[config.mk]
export PLATFORM = ihp-sg13g2
export DESIGN_NAME = uart_core_cfg
export DESIGN_NICKNAME = d
export VERILOG_FILES = /design/src/rtl/uart_core_cfg.sv
export SDC_FILE = /design/constraint.sdc
export NUM_CORES = 1
export LEC_CHECK = 0
export BUFFER_PORTS_ARGS = -buffer_cell sg13g2_buf_2
export CORE_UTILIZATION = 50
export DETAILED_ROUTE_END_ITERATION = 8
export PLACE_DENSITY = 0.8
export SLEW_MARGIN = 30
export SYNTH_ARGS = -nofsm -noshare
export SYNTH_HDL_FRONTEND = slang
export SYNTH_SLANG_ARGS = --single-unit
[constraint.sdc]
create_clock -name clk -period 3.8 [get_ports clk]
set_input_delay 0.38 -clock clk [delete_from_list [all_inputs] [get_ports clk]]
set_output_delay 0.38 -clock clk [all_outputs]
set_load 0.005 [all_outputs]
[src/rtl/uart_core_cfg.sv]
// uart_core_cfg: runtime-configurable UART with a shared baud tick,
// 16x oversampled receiver, transmitter and an FWFT FIFO per direction.
module uart_core_cfg #(
    parameter int DIV_W      = 11,
    parameter int FIFO_AW    = 4,
    parameter int OVERSAMPLE = 16
) (
    input  logic             clk,
    input  logic             reset_n,
    input  logic [DIV_W-1:0] cfg_divisor,
    input  logic [1:0]       cfg_data_bits,
    input  logic [1:0]       cfg_parity,
    input  logic             cfg_stop2,
    input  logic [7:0]       w_data,
    input  logic             wr_uart,
    output logic             tx_full,
    output logic             tx_busy,
    output logic             tx,
    input  logic             rx,
    input  logic             rd_uart,
    output logic [7:0]       rx_data,
    output logic             rx_empty,
    output logic             rx_parity_err,
    output logic             rx_frame_err,
    output logic             rx_overrun,
    input  logic             clr_err
);
    localparam int DEPTH = 2 ** FIFO_AW;
    localparam int CW    = FIFO_AW + 1;
    localparam int SW    = $clog2(OVERSAMPLE);
    localparam logic [SW-1:0] OS_LAST  = SW'(OVERSAMPLE - 1);
    localparam logic [SW-1:0] OS_HALF  = SW'(OVERSAMPLE / 2 - 1);
    localparam logic [CW-1:0] CNT_FULL = CW'(DEPTH);

    typedef enum logic [2:0] {
        S_IDLE, S_START, S_DATA, S_PAR, S_STOP
    } state_t;

    logic [DIV_W-1:0] div_cnt;
    logic             tick;

    assign tick = (div_cnt == cfg_divisor);

    always_ff @(posedge clk) begin
        if (!reset_n)  div_cnt <= '0;
        else if (tick) div_cnt <= '0;
        else           div_cnt <= div_cnt + 1'b1;
    end

    logic rx_meta, rx_s;

    always_ff @(posedge clk) begin
        if (!reset_n) begin
            rx_meta <= 1'b1;
            rx_s    <= 1'b1;
        end else begin
            rx_meta <= rx;
            rx_s    <= rx_meta;
        end
    end

    logic [7:0]         txf_mem [DEPTH];
    logic [FIFO_AW-1:0] txf_wp, txf_rp;
    logic [CW-1:0]      txf_cnt;
    logic               txf_full, txf_empty, txf_we, txf_re;
    logic [7:0]         rxf_mem [DEPTH];
    logic [FIFO_AW-1:0] rxf_wp, rxf_rp;
    logic [CW-1:0]      rxf_cnt;
    logic               rxf_full, rxf_empty, rxf_we, rxf_re;

    // Receiver
    state_t        rx_st, rx_nx;
    logic [SW-1:0] rx_sc;
    logic [2:0]    rx_bc;
    logic [7:0]    rx_sh;
    logic [1:0]    rx_bits, rx_par;
    logic          rx_stop2, rx_wr;
    logic          rx_start, rx_go, rx_end, rx_last_bit, rx_last_stop;
    logic          rx_exp_par, perr_set, ferr_set, ovr_set;

    always_ff @(posedge clk) begin
        if (!reset_n) rx_st <= S_IDLE;
        else          rx_st <= rx_nx;
    end

    always_comb begin
        rx_nx = rx_st;
        unique case (rx_st)
            S_IDLE:  if (!rx_s) rx_nx = S_START;
            S_START: if (tick && rx_sc == OS_HALF)
                         rx_nx = rx_s ? S_IDLE : S_DATA;
            S_DATA:  if (rx_end && rx_last_bit)
                         rx_nx = (^rx_par) ? S_PAR : S_STOP;
            S_PAR:   if (rx_end) rx_nx = S_STOP;
            S_STOP:  if (rx_end && rx_last_stop) rx_nx = S_IDLE;
            default: rx_nx = S_IDLE;
        endcase
    end

    always_comb begin
        rx_end       = tick && (rx_sc == OS_LAST);
        rx_last_bit  = (rx_bc == 3'd4 + {1'b0, rx_bits});
        rx_last_stop = (rx_bc[0] == rx_stop2);
        rx_start     = (rx_st == S_IDLE) && !rx_s;
        rx_go        = (rx_st == S_START) && tick &&
                       (rx_sc == OS_HALF) && !rx_s;
        rx_exp_par   = (^rx_sh) ^ (rx_par == 2'b10);
        perr_set     = (rx_st == S_PAR) && rx_end && (rx_s != rx_exp_par);
        ferr_set     = (rx_st == S_STOP) && rx_end && !rx_s;
    end

    always_ff @(posedge clk) begin
        if (!reset_n) begin
            rx_sc    <= '0;
            rx_bc    <= '0;
            rx_sh    <= '0;
            rx_bits  <= '0;
            rx_par   <= '0;
            rx_stop2 <= 1'b0;
        end else if (rx_start) begin
            rx_sc    <= '0;
            rx_bc    <= '0;
            rx_sh    <= '0;
            rx_bits  <= cfg_data_bits;
            rx_par   <= cfg_parity;
            rx_stop2 <= cfg_stop2;
        end else if (rx_go) begin
            rx_sc <= '0;
        end else if (tick && rx_st != S_IDLE) begin
            rx_sc <= rx_end ? '0 : rx_sc + 1'b1;
            if (rx_end) begin
                case (rx_st)
                    S_DATA: begin
                        rx_sh[rx_bc] <= rx_s;
                        rx_bc <= rx_last_bit ? '0 : rx_bc + 1'b1;
                    end
                    S_STOP:  rx_bc <= rx_bc + 1'b1;
                    default: ;
                endcase
            end
        end
    end

    // The byte lands in the FIFO the cycle after the final stop sample
    always_ff @(posedge clk) begin
        if (!reset_n) rx_wr <= 1'b0;
        else rx_wr <= (rx_st == S_STOP) && rx_end && rx_last_stop;
    end

    assign ovr_set = rx_wr && !rxf_we;

    always_ff @(posedge clk) begin
        if (!reset_n || clr_err) begin
            rx_parity_err <= 1'b0;
            rx_frame_err  <= 1'b0;
            rx_overrun    <= 1'b0;
        end else begin
            if (perr_set) rx_parity_err <= 1'b1;
            if (ferr_set) rx_frame_err  <= 1'b1;
            if (ovr_set)  rx_overrun    <= 1'b1;
        end
    end

    // Transmitter
    state_t        tx_st, tx_nx;
    logic [SW-1:0] tx_sc;
    logic [2:0]    tx_bc;
    logic [7:0]    tx_sh, tx_mask;
    logic [1:0]    tx_bits, tx_par;
    logic          tx_stop2, tx_pop, tx_end, tx_last_bit, tx_last_stop;

    assign tx_mask = 8'hFF >> (2'd3 - cfg_data_bits);

    always_ff @(posedge clk) begin
        if (!reset_n) tx_st <= S_IDLE;
        else          tx_st <= tx_nx;
    end

    always_comb begin
        tx_nx = tx_st;
        unique case (tx_st)
            S_IDLE:  if (!txf_empty) tx_nx = S_START;
            S_START: if (tx_end) tx_nx = S_DATA;
            S_DATA:  if (tx_end && tx_last_bit)
                         tx_nx = (^tx_par) ? S_PAR : S_STOP;
            S_PAR:   if (tx_end) tx_nx = S_STOP;
            S_STOP:  if (tx_end && tx_last_stop) tx_nx = S_IDLE;
            default: tx_nx = S_IDLE;
        endcase
    end

    always_comb begin
        tx_end       = tick && (tx_sc == OS_LAST);
        tx_last_bit  = (tx_bc == 3'd4 + {1'b0, tx_bits});
        tx_last_stop = (tx_bc[0] == tx_stop2);
        tx_pop       = (tx_st == S_IDLE) && !txf_empty;
        tx_busy      = (tx_st != S_IDLE);
        unique case (tx_st)
            S_START: tx = 1'b0;
            S_DATA:  tx = tx_sh[tx_bc];
            S_PAR:   tx = (^tx_sh) ^ (tx_par == 2'b10);
            default: tx = 1'b1;
        endcase
    end

    always_ff @(posedge clk) begin
        if (!reset_n) begin
            tx_sc    <= '0;
            tx_bc    <= '0;
            tx_sh    <= '0;
            tx_bits  <= '0;
            tx_par   <= '0;
            tx_stop2 <= 1'b0;
        end else if (tx_pop) begin
            tx_sc    <= '0;
            tx_bc    <= '0;
            tx_sh    <= txf_mem[txf_rp] & tx_mask;
            tx_bits  <= cfg_data_bits;
            tx_par   <= cfg_parity;
            tx_stop2 <= cfg_stop2;
        end else if (tick && tx_st != S_IDLE) begin
            tx_sc <= tx_end ? '0 : tx_sc + 1'b1;
            if (tx_end) begin
                case (tx_st)
                    S_DATA:  tx_bc <= tx_last_bit ? '0 : tx_bc + 1'b1;
                    S_STOP:  tx_bc <= tx_bc + 1'b1;
                    default: ;
                endcase
            end
        end
    end

    // FWFT FIFOs
    assign txf_full  = (txf_cnt == CNT_FULL);
    assign txf_empty = (txf_cnt == '0);
    assign txf_we    = wr_uart && (!txf_full || tx_pop);
    assign txf_re    = tx_pop;
    assign tx_full   = txf_full;

    always_ff @(posedge clk) begin
        if (txf_we) txf_mem[txf_wp] <= w_data;
    end

    always_ff @(posedge clk) begin
        if (!reset_n) begin
            txf_wp  <= '0;
            txf_rp  <= '0;
            txf_cnt <= '0;
        end else begin
            if (txf_we) txf_wp <= txf_wp + 1'b1;
            if (txf_re) txf_rp <= txf_rp + 1'b1;
            txf_cnt <= txf_cnt + CW'(txf_we) - CW'(txf_re);
        end
    end

    assign rxf_full  = (rxf_cnt == CNT_FULL);
    assign rxf_empty = (rxf_cnt == '0);
    assign rxf_we    = rx_wr && (!rxf_full || rd_uart);
    assign rxf_re    = rd_uart && (!rxf_empty || rx_wr);
    assign rx_empty  = rxf_empty;
    assign rx_data   = rxf_empty ? 8'h00 : rxf_mem[rxf_rp];

    always_ff @(posedge clk) begin
        if (rxf_we) rxf_mem[rxf_wp] <= rx_sh;
    end

    always_ff @(posedge clk) begin
        if (!reset_n) begin
            rxf_wp  <= '0;
            rxf_rp  <= '0;
            rxf_cnt <= '0;
        end else begin
            if (rxf_we) rxf_wp <= rxf_wp + 1'b1;
            if (rxf_re) rxf_rp <= rxf_rp + 1'b1;
            rxf_cnt <= rxf_cnt + CW'(rxf_we) - CW'(rxf_re);
        end
    end

endmodule

# Yosys cells after proc, flatten, opt, wreduce, memory -nomap -nowiden
# Memory sizes are Yosys's and may differ from the RTL's. A register that Yosys moved wholly into a read port is not among the register bits.
# Cells that the tools add are included.
classes:
  muxes: 36
  add_sub_neg: 16
  bitwise_logic: 5
  eq_ne: 31
  n_reduce_logical: 56
  order_cmp: 3
  n_shift: 1
op_table:
  columns: ["cell", "count"]
  rows:
  - ["3-bit 2-to-1 mux", 14]
  - ["3-bit one-hot mux with 5 select lines", 2]
  - ["4-bit by 1-bit adder with 4-bit output, second input constant", 6]
  - ["1-bit logical AND", 24]
  - ["4-bit 2-to-1 mux", 6]
  - ["2-bit inequality test, second input constant", 10]
  - ["8-bit parity", 2]
  - ["3-bit by 2-bit == test with 1-bit output, second input constant", 4]
  - ["3-bit one-hot mux with 2 select lines", 2]
  - ["11-bit by 1-bit adder with 11-bit output, second input constant", 1]
  - ["11-bit == test", 1]
  - ["5-bit by 1-bit adder with 5-bit output", 2]
  - ["5-bit == test, second input constant", 2]
  - ["5-bit zero test", 2]
  - ["5-bit AND reduction", 2]
  - ["5-bit by 1-bit subtractor with 5-bit output", 2]
  - ["8-bit bitwise AND", 1]
  - ["8-bit bitwise mux", 1]
  - ["4-bit == test, second input constant", 2]
  - ["3-bit by 4-bit < comparator with 1-bit output, second input constant", 2]
  - ["8-bit 2-to-1 mux", 1]
  - ["4-bit AND reduction", 2]
  - ["8-bit by 2-bit right shift with 8-bit output, first input constant", 1]
  - ["1-bit zero test", 7]
  - ["other kinds (26)", 49]
word_totals:
  word_cells: 177
  mem_count: 2
  output_inout_bits: 15
  register_bits: 89
  inputBits: 30
  ramBits: 256
mem_list:
  columns: ["name", "words", "width", "rd", "rd_clocked_by_memory_dff", "write_ports", "line_no", "rtl"]
  rows:
  - ["rxf_mem", 16, 8, 1, 1, 1, "66", "logic [7:0] rxf_mem [DEPTH];"]
  - ["txf_mem", 16, 8, 1, 1, 1, "62", "logic [7:0] txf_mem [DEPTH];"]

# Depth between registers and ports, before layout
# Gate-level depths: netlist of run 1.
logic_depth:
  depth_word: 7
  ltp_mapped: 10

# Worst setup path after synthesis of run 1
# OpenSTA, ideal clock, no wires.
synth_path:
  kind: "reg2out"
  startpoint: "register with a tool-made name"
  endpoint: "output rx_data[0]"
  t_arrival_ns: 1.067
  stages_incl_launch_ff: 6
  slack_ns: 2.353
  n_path_buf: 2
  t_required_ns: 3.420
  path_cell_list: "dfrbpq_1 buf_1 buf_2 mux4_1 mux4_1 and2_1"
synth_rtl:
  columns: ["element", "line_no", "rtl"]
  rows:
  - ["end: declaration", "21", "output logic [7:0] rx_data,"]

==> out/results.ini, run 1 <==
[setup_path]
worstPathCellList=buf_1 > buf_1 > mux4_1 > mux4_1 > and2_1 > buf_2
rrSetupSlack_ps=1820
worstPathMaxFanout=8
crit_arrival_ps=2090
critPathKind=flip-flop to output port
crit_required_ps=3420
r2r_end=txf_mem[3][2]
rr_worst_depth=6
end_kind=output port
cp_slowest_stage_delay_ps=390
start_kind=flip-flop
cp_slowest_cell=dfrbpq_1
r2r-start=tx_st[2]

[finish]
nets=1791
num_antenna_cells=0
area_growth_pct=12.07
design_area_mm2=0.03632
finalNonFillerCells=1764
final_util_pct=57.34
layout-drive-gt1-share_pct=7.426
fill_cells=3097

[power]
finalPower_uw=9894
pwr-share-comb_pct=12.2
max-vdd-ir-drop_uv=2940
internal_power_uw=8052
p_clk_share_pct=31.4
p_sw_share_pct=18.60
power.leakage_uw=1.914
switchingPower_uw=1840
pwr-share-seq_pct=56.4
powerDensity_mw_per_mm2=272.4

[clock_tree]
path_clk_slew_ps=30
worstSkewPairLatency_ps=320
cts_resized=0
post-cts-setup-buffer-count=0
hold_buffers=0
numCtsBuffers=54
htreeDepth=3
clkSinkCount=353
clock_tree.root_cell=buf_8
cts_tree=built
clockBufferDepth=3

[hold_path]
hold_path_class=input port to flip-flop
hold_end=rx_meta
holdPathStages=2
hold_start=rx

[sta]
fin_crit_sh_pct=65.01
drv_fanout=0
final_hold_viol_count=0
tightest_slew_ps=1118
rsz0062_at_grt=no
fin_skew_ps=16.72
min_period_ps=2470
tns_ps=0
maxSlewViolCount=0
slew_headroom_pct=55.42
fmax_ghz=0.4048
setup_viol=0

[outcome]
status=completed

[route]
avgRoutedWirePerCell_um=29.76
vias=10810
wl_um=52490
post_drt_via_cell_ratio=6.130
drc=0
firstDrtPassIters=5
drtAntennaViolNets=0
drtIter0Drc=415

[die]
die_x_um=289.6
rows=66
io-pin-count=45
core_mm2=0.06335
initial_core_util_pct=51.17
die_y_um=289.6
die_area_mm2=0.08387
n_tap_cell=0

[synthesis]
synth.top_cells.by_count=353 x dfrbpq_1, 264 x mux2_1, 87 x buf_1
seq_area_frac_synth_pct=53.35
ys_top_cells_by_area=dfrbpq_1 53%, mux2_1 15%, mux4_1 8.8%, xnor2_1 2.2%, buf_1 1.9%
synth_top_area_cell=dfrbpq_1
syn-mean-instance-area_um2=22.91
ys.flop_type=dfrbpq_1
synthesis.area_mm2=0.03241
netlist-cell-type-count=40
synthMostInstantiatedCell=dfrbpq_1
yosysTopAreaCellShare_pct=53.35
syn_inst=1415
synth_warnings=1
synth-seq-cells=353

[flow_run]
maxCapViolations=0

[place]
gp_congestion=0.4819
dp.cells=1705
port_buffers=44
place.detailed.hpwl_um=37950
dpl_cell_area_mm2=0.03388

[global_routing]
grt_pass1_wl_um=81780
antenna_found_initial=0
grt_pass1_vias=11550
gr-total-overflow=0
grt_start_max_net_pins=9
grt_use_total_pct=8.114

cells in the final DEF, fill, tap and decap left out, types with 2 or more instances in the layout:
cell	netlist	routed
dfrbpq_1	353	353
tiehi	1	353
mux2_1	264	264
buf_1	87	81
nor2_1	76	76
mux4_1	75	75
a21oi_1	52	52
xnor2_1	49	49
buf_16	1	49
nand2_1	44	44
buf_2	48	44
nand4_1	39	39
o21ai_1	30	30
nand3_1	25	25
inv_1	22	23
nand2b_1	22	22
a22oi_1	21	21
and2_1	20	20
xor2_1	19	19
nor3_1	12	12
nor2b_1	12	12
nor2_2	12	12
or2_1	11	11
and3_1	10	10
or3_1	10	10
nand3b_1	9	9
buf_8	24	9
nor4_2	7	7
a21o_1	7	7
nor4_1	7	7
or4_1	5	5
nor3_2	4	4
and4_1	3	3
a21oi_2	2	2
registers in the layout, indices dropped and copies added (netlist names), 3 cells and up, named ones only:
| register | flops |
|---|---|
| div_cnt | 11 |
| rx_bc | 3 |
| rx_sc | 4 |
| rx_sh | 8 |
| rx_st | 3 |
| rxf_cnt | 5 |
| rxf_mem | 128 |
| rxf_rp | 4 |
| rxf_wp | 4 |
| tx_bc | 3 |
| tx_sc | 4 |
| tx_sh | 8 |
| tx_st | 3 |
| txf_cnt | 5 |
| txf_mem | 128 |
| txf_rp | 4 |
| txf_wp | 4 |
per-layer routing:
layer | wire length (um) | share of wire (%) | global-route usage [%] | vias up
Metal5 | 13 | 0.025 | 0 | -
Metal4 | 968 | 1.8 | 0.09179 | 2
Metal3 | 22970 | 44 | 12.99 | 162
Metal2 | 28540 | 54 | 20.09 | 4970
Metal1 | - | - | - | 5680
critical path, delay by kind of cell (launching register included):
kind	cells	cell delay (ps)
buffers and inverters	3	770
multiplexers	2	540
flip-flops	1	390
AND/OR/NAND/NOR	1	90
logic make-up after synthesis:
| group | count (synthesis) | synth area share (%) |
|---|---|---|
| compound gates | 113 | 3.407 |
| flops | 353 | 53.35 |
| buf+inv | 211 | 6.813 |
| simple gates | 329 | 9.701 |
| mux | 340 | 23.66 |
| other cells | 1 | 0.02239 |
| xor+xnor | 68 | 3.045 |
how the worst max path moves through the flow:
stage                     startpoint             to  cells after the start
final                      flip-flop     rx_data[3]                      6
after global placement     flip-flop     rx_data[3]                      6
after CTS                  flip-flop     rx_data[3]                      6
after floorplan            flip-flop     rx_data[0]                      5
after global routing       flip-flop     rx_data[3]                      6
after detailed placement     rd_uart  rxf_mem[1][7]                      5
through the flow:
stage	worst slack (ps)	hold slack [ps]
after floorplan	2353	252.6
after global placement	1731	268.1
after detailed placement	1649	266.6
after CTS	1324	174.0
after global routing	1228	171.1
final	1330	214.4
area by class of cell:
| type | count | area, um2 | area share [%] |
|---|---|---|---|
| Sequential cell | 353 | 17290 | 47.61 |
| Multi-Input combinational cell | 850 | 12900 | 35.52 |
| Tie cell | 353 | 2562 | 7.053 |
| Clock buffer | 58 | 2435 | 6.703 |
| Timing Repair Buffer | 125 | 987.0 | 2.717 |
| Inverter | 24 | 137.9 | 0.3796 |
| Clock inverter | 1 | 5.443 | 0.01499 |
power by group through the flow:
stage	clock network [uW]	logic (uW)	registers, uW
finish	3110	1200	5580
global route	3260	1310	5610
CTS	3130	1200	5580
detailed placement	0	1190	5620
global placement	0	1160	5610
floorplan	0	1080	5510
(Power assumes the default switching activity.)
==> inputs of run 2 (changes only) <==
- ABC_AREA: not set -> 1
- clock period: 3.8 -> 2.3 ns (I/O delays scaled with it)
==> run 2 against run 1 <==
Effect of this change:
- register-to-register slack got worse by 1300 ps
- critical path type unchanged
- hold slack got worse by 140 ps
- non-clock buffer count rose by 91
- worst setup slack got worse by 1100 ps
==> out/results.ini, run 2 <==
[outcome]
status=completed

[place]
gp_congestion=0.5144
place.detailed.hpwl_um=45650
dp_worst_setup_slack_ps=571.5
port_buffers=44

[finish]
num_antenna_cells=0
final_cell_mix=389 x o21ai_1, 353 x dfrbpq_1, 353 x tiehi, 343 x nand2_1, 171 x buf_1
layout_commonest_cell=o21ai_1
nets=2547
final_util_pct=57.53
area_growth_pct=14.03
layout-drive-gt1-share_pct=6.389
reg_top3=rxf_mem: 128 flops, txf_mem: 128 flops, div_cnt: 11 flops

[clock_tree]
path_clk_slew_ps=30
clock_tree.root_cell=buf_8
numCtsBuffers=54
clockBufferDepth=3
cts_resized=0
hold_buffers=0
worstSkewPairLatency_ps=330
cts_tree=built
htreeDepth=3
post-cts-setup-buffer-count=0
clkSinkCount=353

[die]
core_mm2=0.06455
rows=67
die_y_um=290.2
initial_core_util_pct=50.45
die_x_um=290.2
io-pin-count=45
n_tap_cell=0
die_area_mm2=0.08423

[sta]
tightest_slew_ps=418.4
fmax_ghz=0.4853
drv_fanout=0
setup_ws_ps=239.6
min_period_ps=2060
fin_skew_ps=10.21
maxSlewViolCount=0
tns_ps=0
final_hold_viol_count=0
setup_viol=0
whs_ps=78.52
slew_headroom_pct=83.31
fin_crit_sh_pct=89.58
rsz0062_at_grt=no

[setup_path]
cpMostUsedCell=buf_1
cp_slowest_stage_delay_ps=230
critPathKind=flip-flop to output port
r2r_end=rxf_mem[0][2]
rr_worst_depth=11
critical_path.top_delay_family=buffers and inverters
crit_required_ps=2070
cp_slowest_cell=dfrbpq_1
end_kind=output port
path_buf_inv=5
worstPathMaxFanout=8
r2r-start=rxf_cnt[2]
start_kind=flip-flop
crit_arrival_ps=1830
rrSetupSlack_ps=510
worstPathCellList=inv_1 > buf_1 > buf_1 > buf_1 > a21oi_1 > o21ai_1 > nand3_1 > a21oi_1 > buf_2

[power]
p_clk_share_pct=30.7
finalPower_uw=16810
pwr-share-seq_pct=54.7
pwr-share-comb_pct=14.7
p_sw_share_pct=21.30
max-vdd-ir-drop_uv=10120
powerDensity_mw_per_mm2=452.7
internal_power_uw=13230
switchingPower_uw=3581
power.leakage_uw=1.909

[hold_path]
hold_path_class=input port to flip-flop
hold_start=w_data[7]
holdPathStages=3
hold_end=txf_mem[15][7]

[route]
drc=0
metal3WireLength_um=25340
wl_um=59420
metal2_length_um=31030
dr_wl_metal4_um=3014
drtAntennaViolNets=0
vias=14800
avgRoutedWirePerCell_um=23.58
firstDrtPassIters=5
drtIter0Drc=919
post_drt_via_cell_ratio=5.873

[synthesis]
synth.top_cells.by_count=389 x o21ai_1, 353 x dfrbpq_1, 343 x nand2_1
seq_area_frac_synth_pct=53.10
synth_top_area_cell=dfrbpq_1
syn-mean-instance-area_um2=15.74
ys_top_cells_by_area=dfrbpq_1 53%, o21ai_1 11%, nand2_1 7.6%, a21oi_1 4.3%, nand3_1 3.1%
syn_inst=2069
netlist-cell-type-count=32
yosysTopAreaCellShare_pct=53.10
ys.flop_type=dfrbpq_1
synth-seq-cells=353
synthMostInstantiatedCell=o21ai_1
synthesis.area_mm2=0.03257
synth_warnings=1

[global_routing]
grt_pass1_wl_um=94660
grt_pass1_vias=14640
grt_start_max_net_pins=9
grt_use_total_pct=9.219
gr-total-overflow=0
antenna_found_initial=0

[flow_run]
maxCapViolations=0

run 2: changes by cell type in the layout (fill, tap and decap cells not counted), sizes merged, moves of 35 or more:
cell	delta
a21oi	+104
buf	+91
inv	+149
mux2	-264
mux4	-75
nand2	+320
nand3	+87
nor3	+35
o21ai	+359
run 2: cell type report:
type | instances | area, um2
inverter | 173 | 976.1
tie | 353 | 2562
multi-input combinational | 1366 | 12220
sequential | 353 | 17290
clock buffer | 58 | 2435
timing repair buffer | 216 | 1649
fill | 3403 | 27410
clock inverter | 1 | 5.443
run 2: how the worst max path moves through the flow:
stage,startpoint,to,slack (ps),depth (start not counted)
final,flip-flop,rx_data[4],240,9
after global routing,flip-flop,rx_data[4],30,9
after CTS,flip-flop,rx_data[4],240,9
after detailed placement,rxf_cnt[2],rxf_mem[0][2],570,11
after global placement,rd_uart,rxf_mem[2][5],650,9
after floorplan,rxf_cnt[2],rxf_cnt[2],1050,12
run 2: worst reg2reg max path, stage by stage, from the launching register on:
cell,delay (ps)
dfrbpq_1,240
nor2_2,80
nand3_1,80
inv_2,40
nand3_1,70
nand2_2,100
nor2_1,270
nand3_1,350
buf_1,210
buf_1,130
nand2_1,40
o21ai_1,40
run 2: power by group through the flow:
stage	Sequential, uW	Combinational (uW)	Clock [uW]
6_report	9190	2460	5160
5_1_grt	9220	2740	5390
4_1_cts	9190	2430	5180
3_5_place_dp	9250	2400	0
3_3_place_gp	9230	2310	0
2_1_floorplan	9140	1900	0
run 2: stage by stage:
stage	cells	cell area (um2)
after floorplan	2421	35120
after global placement	2461	34700
after detailed placement	2461	34700
after CTS	2520	37140
after global routing	2520	37140
final	2520	37140
run 2: kinds of logic (layout without fill, tap and decap cells):
kind of cell              Yosys count  in the layout  share of synthesized area (%)
and+or+nand+nor                   725            725                          18.28
AOI/OAI and AO/OA                 594            594                          17.12
DFF                               353            353                          53.10
buffers and inverters             349            448                          9.371
xor gates and xnor gates           46             46                          2.050
other                               1            353                        0.02228
muxes                               1              1                        0.05571
run 2: layer usage:
metal	GRT usage, %	vias to the layer above	share of wire, %
Metal5	0	-	0.056
Metal4	0.2337	7	5.1
Metal3	14.14	486	43
Metal2	23.46	6684	52
Metal1	-	7623	-
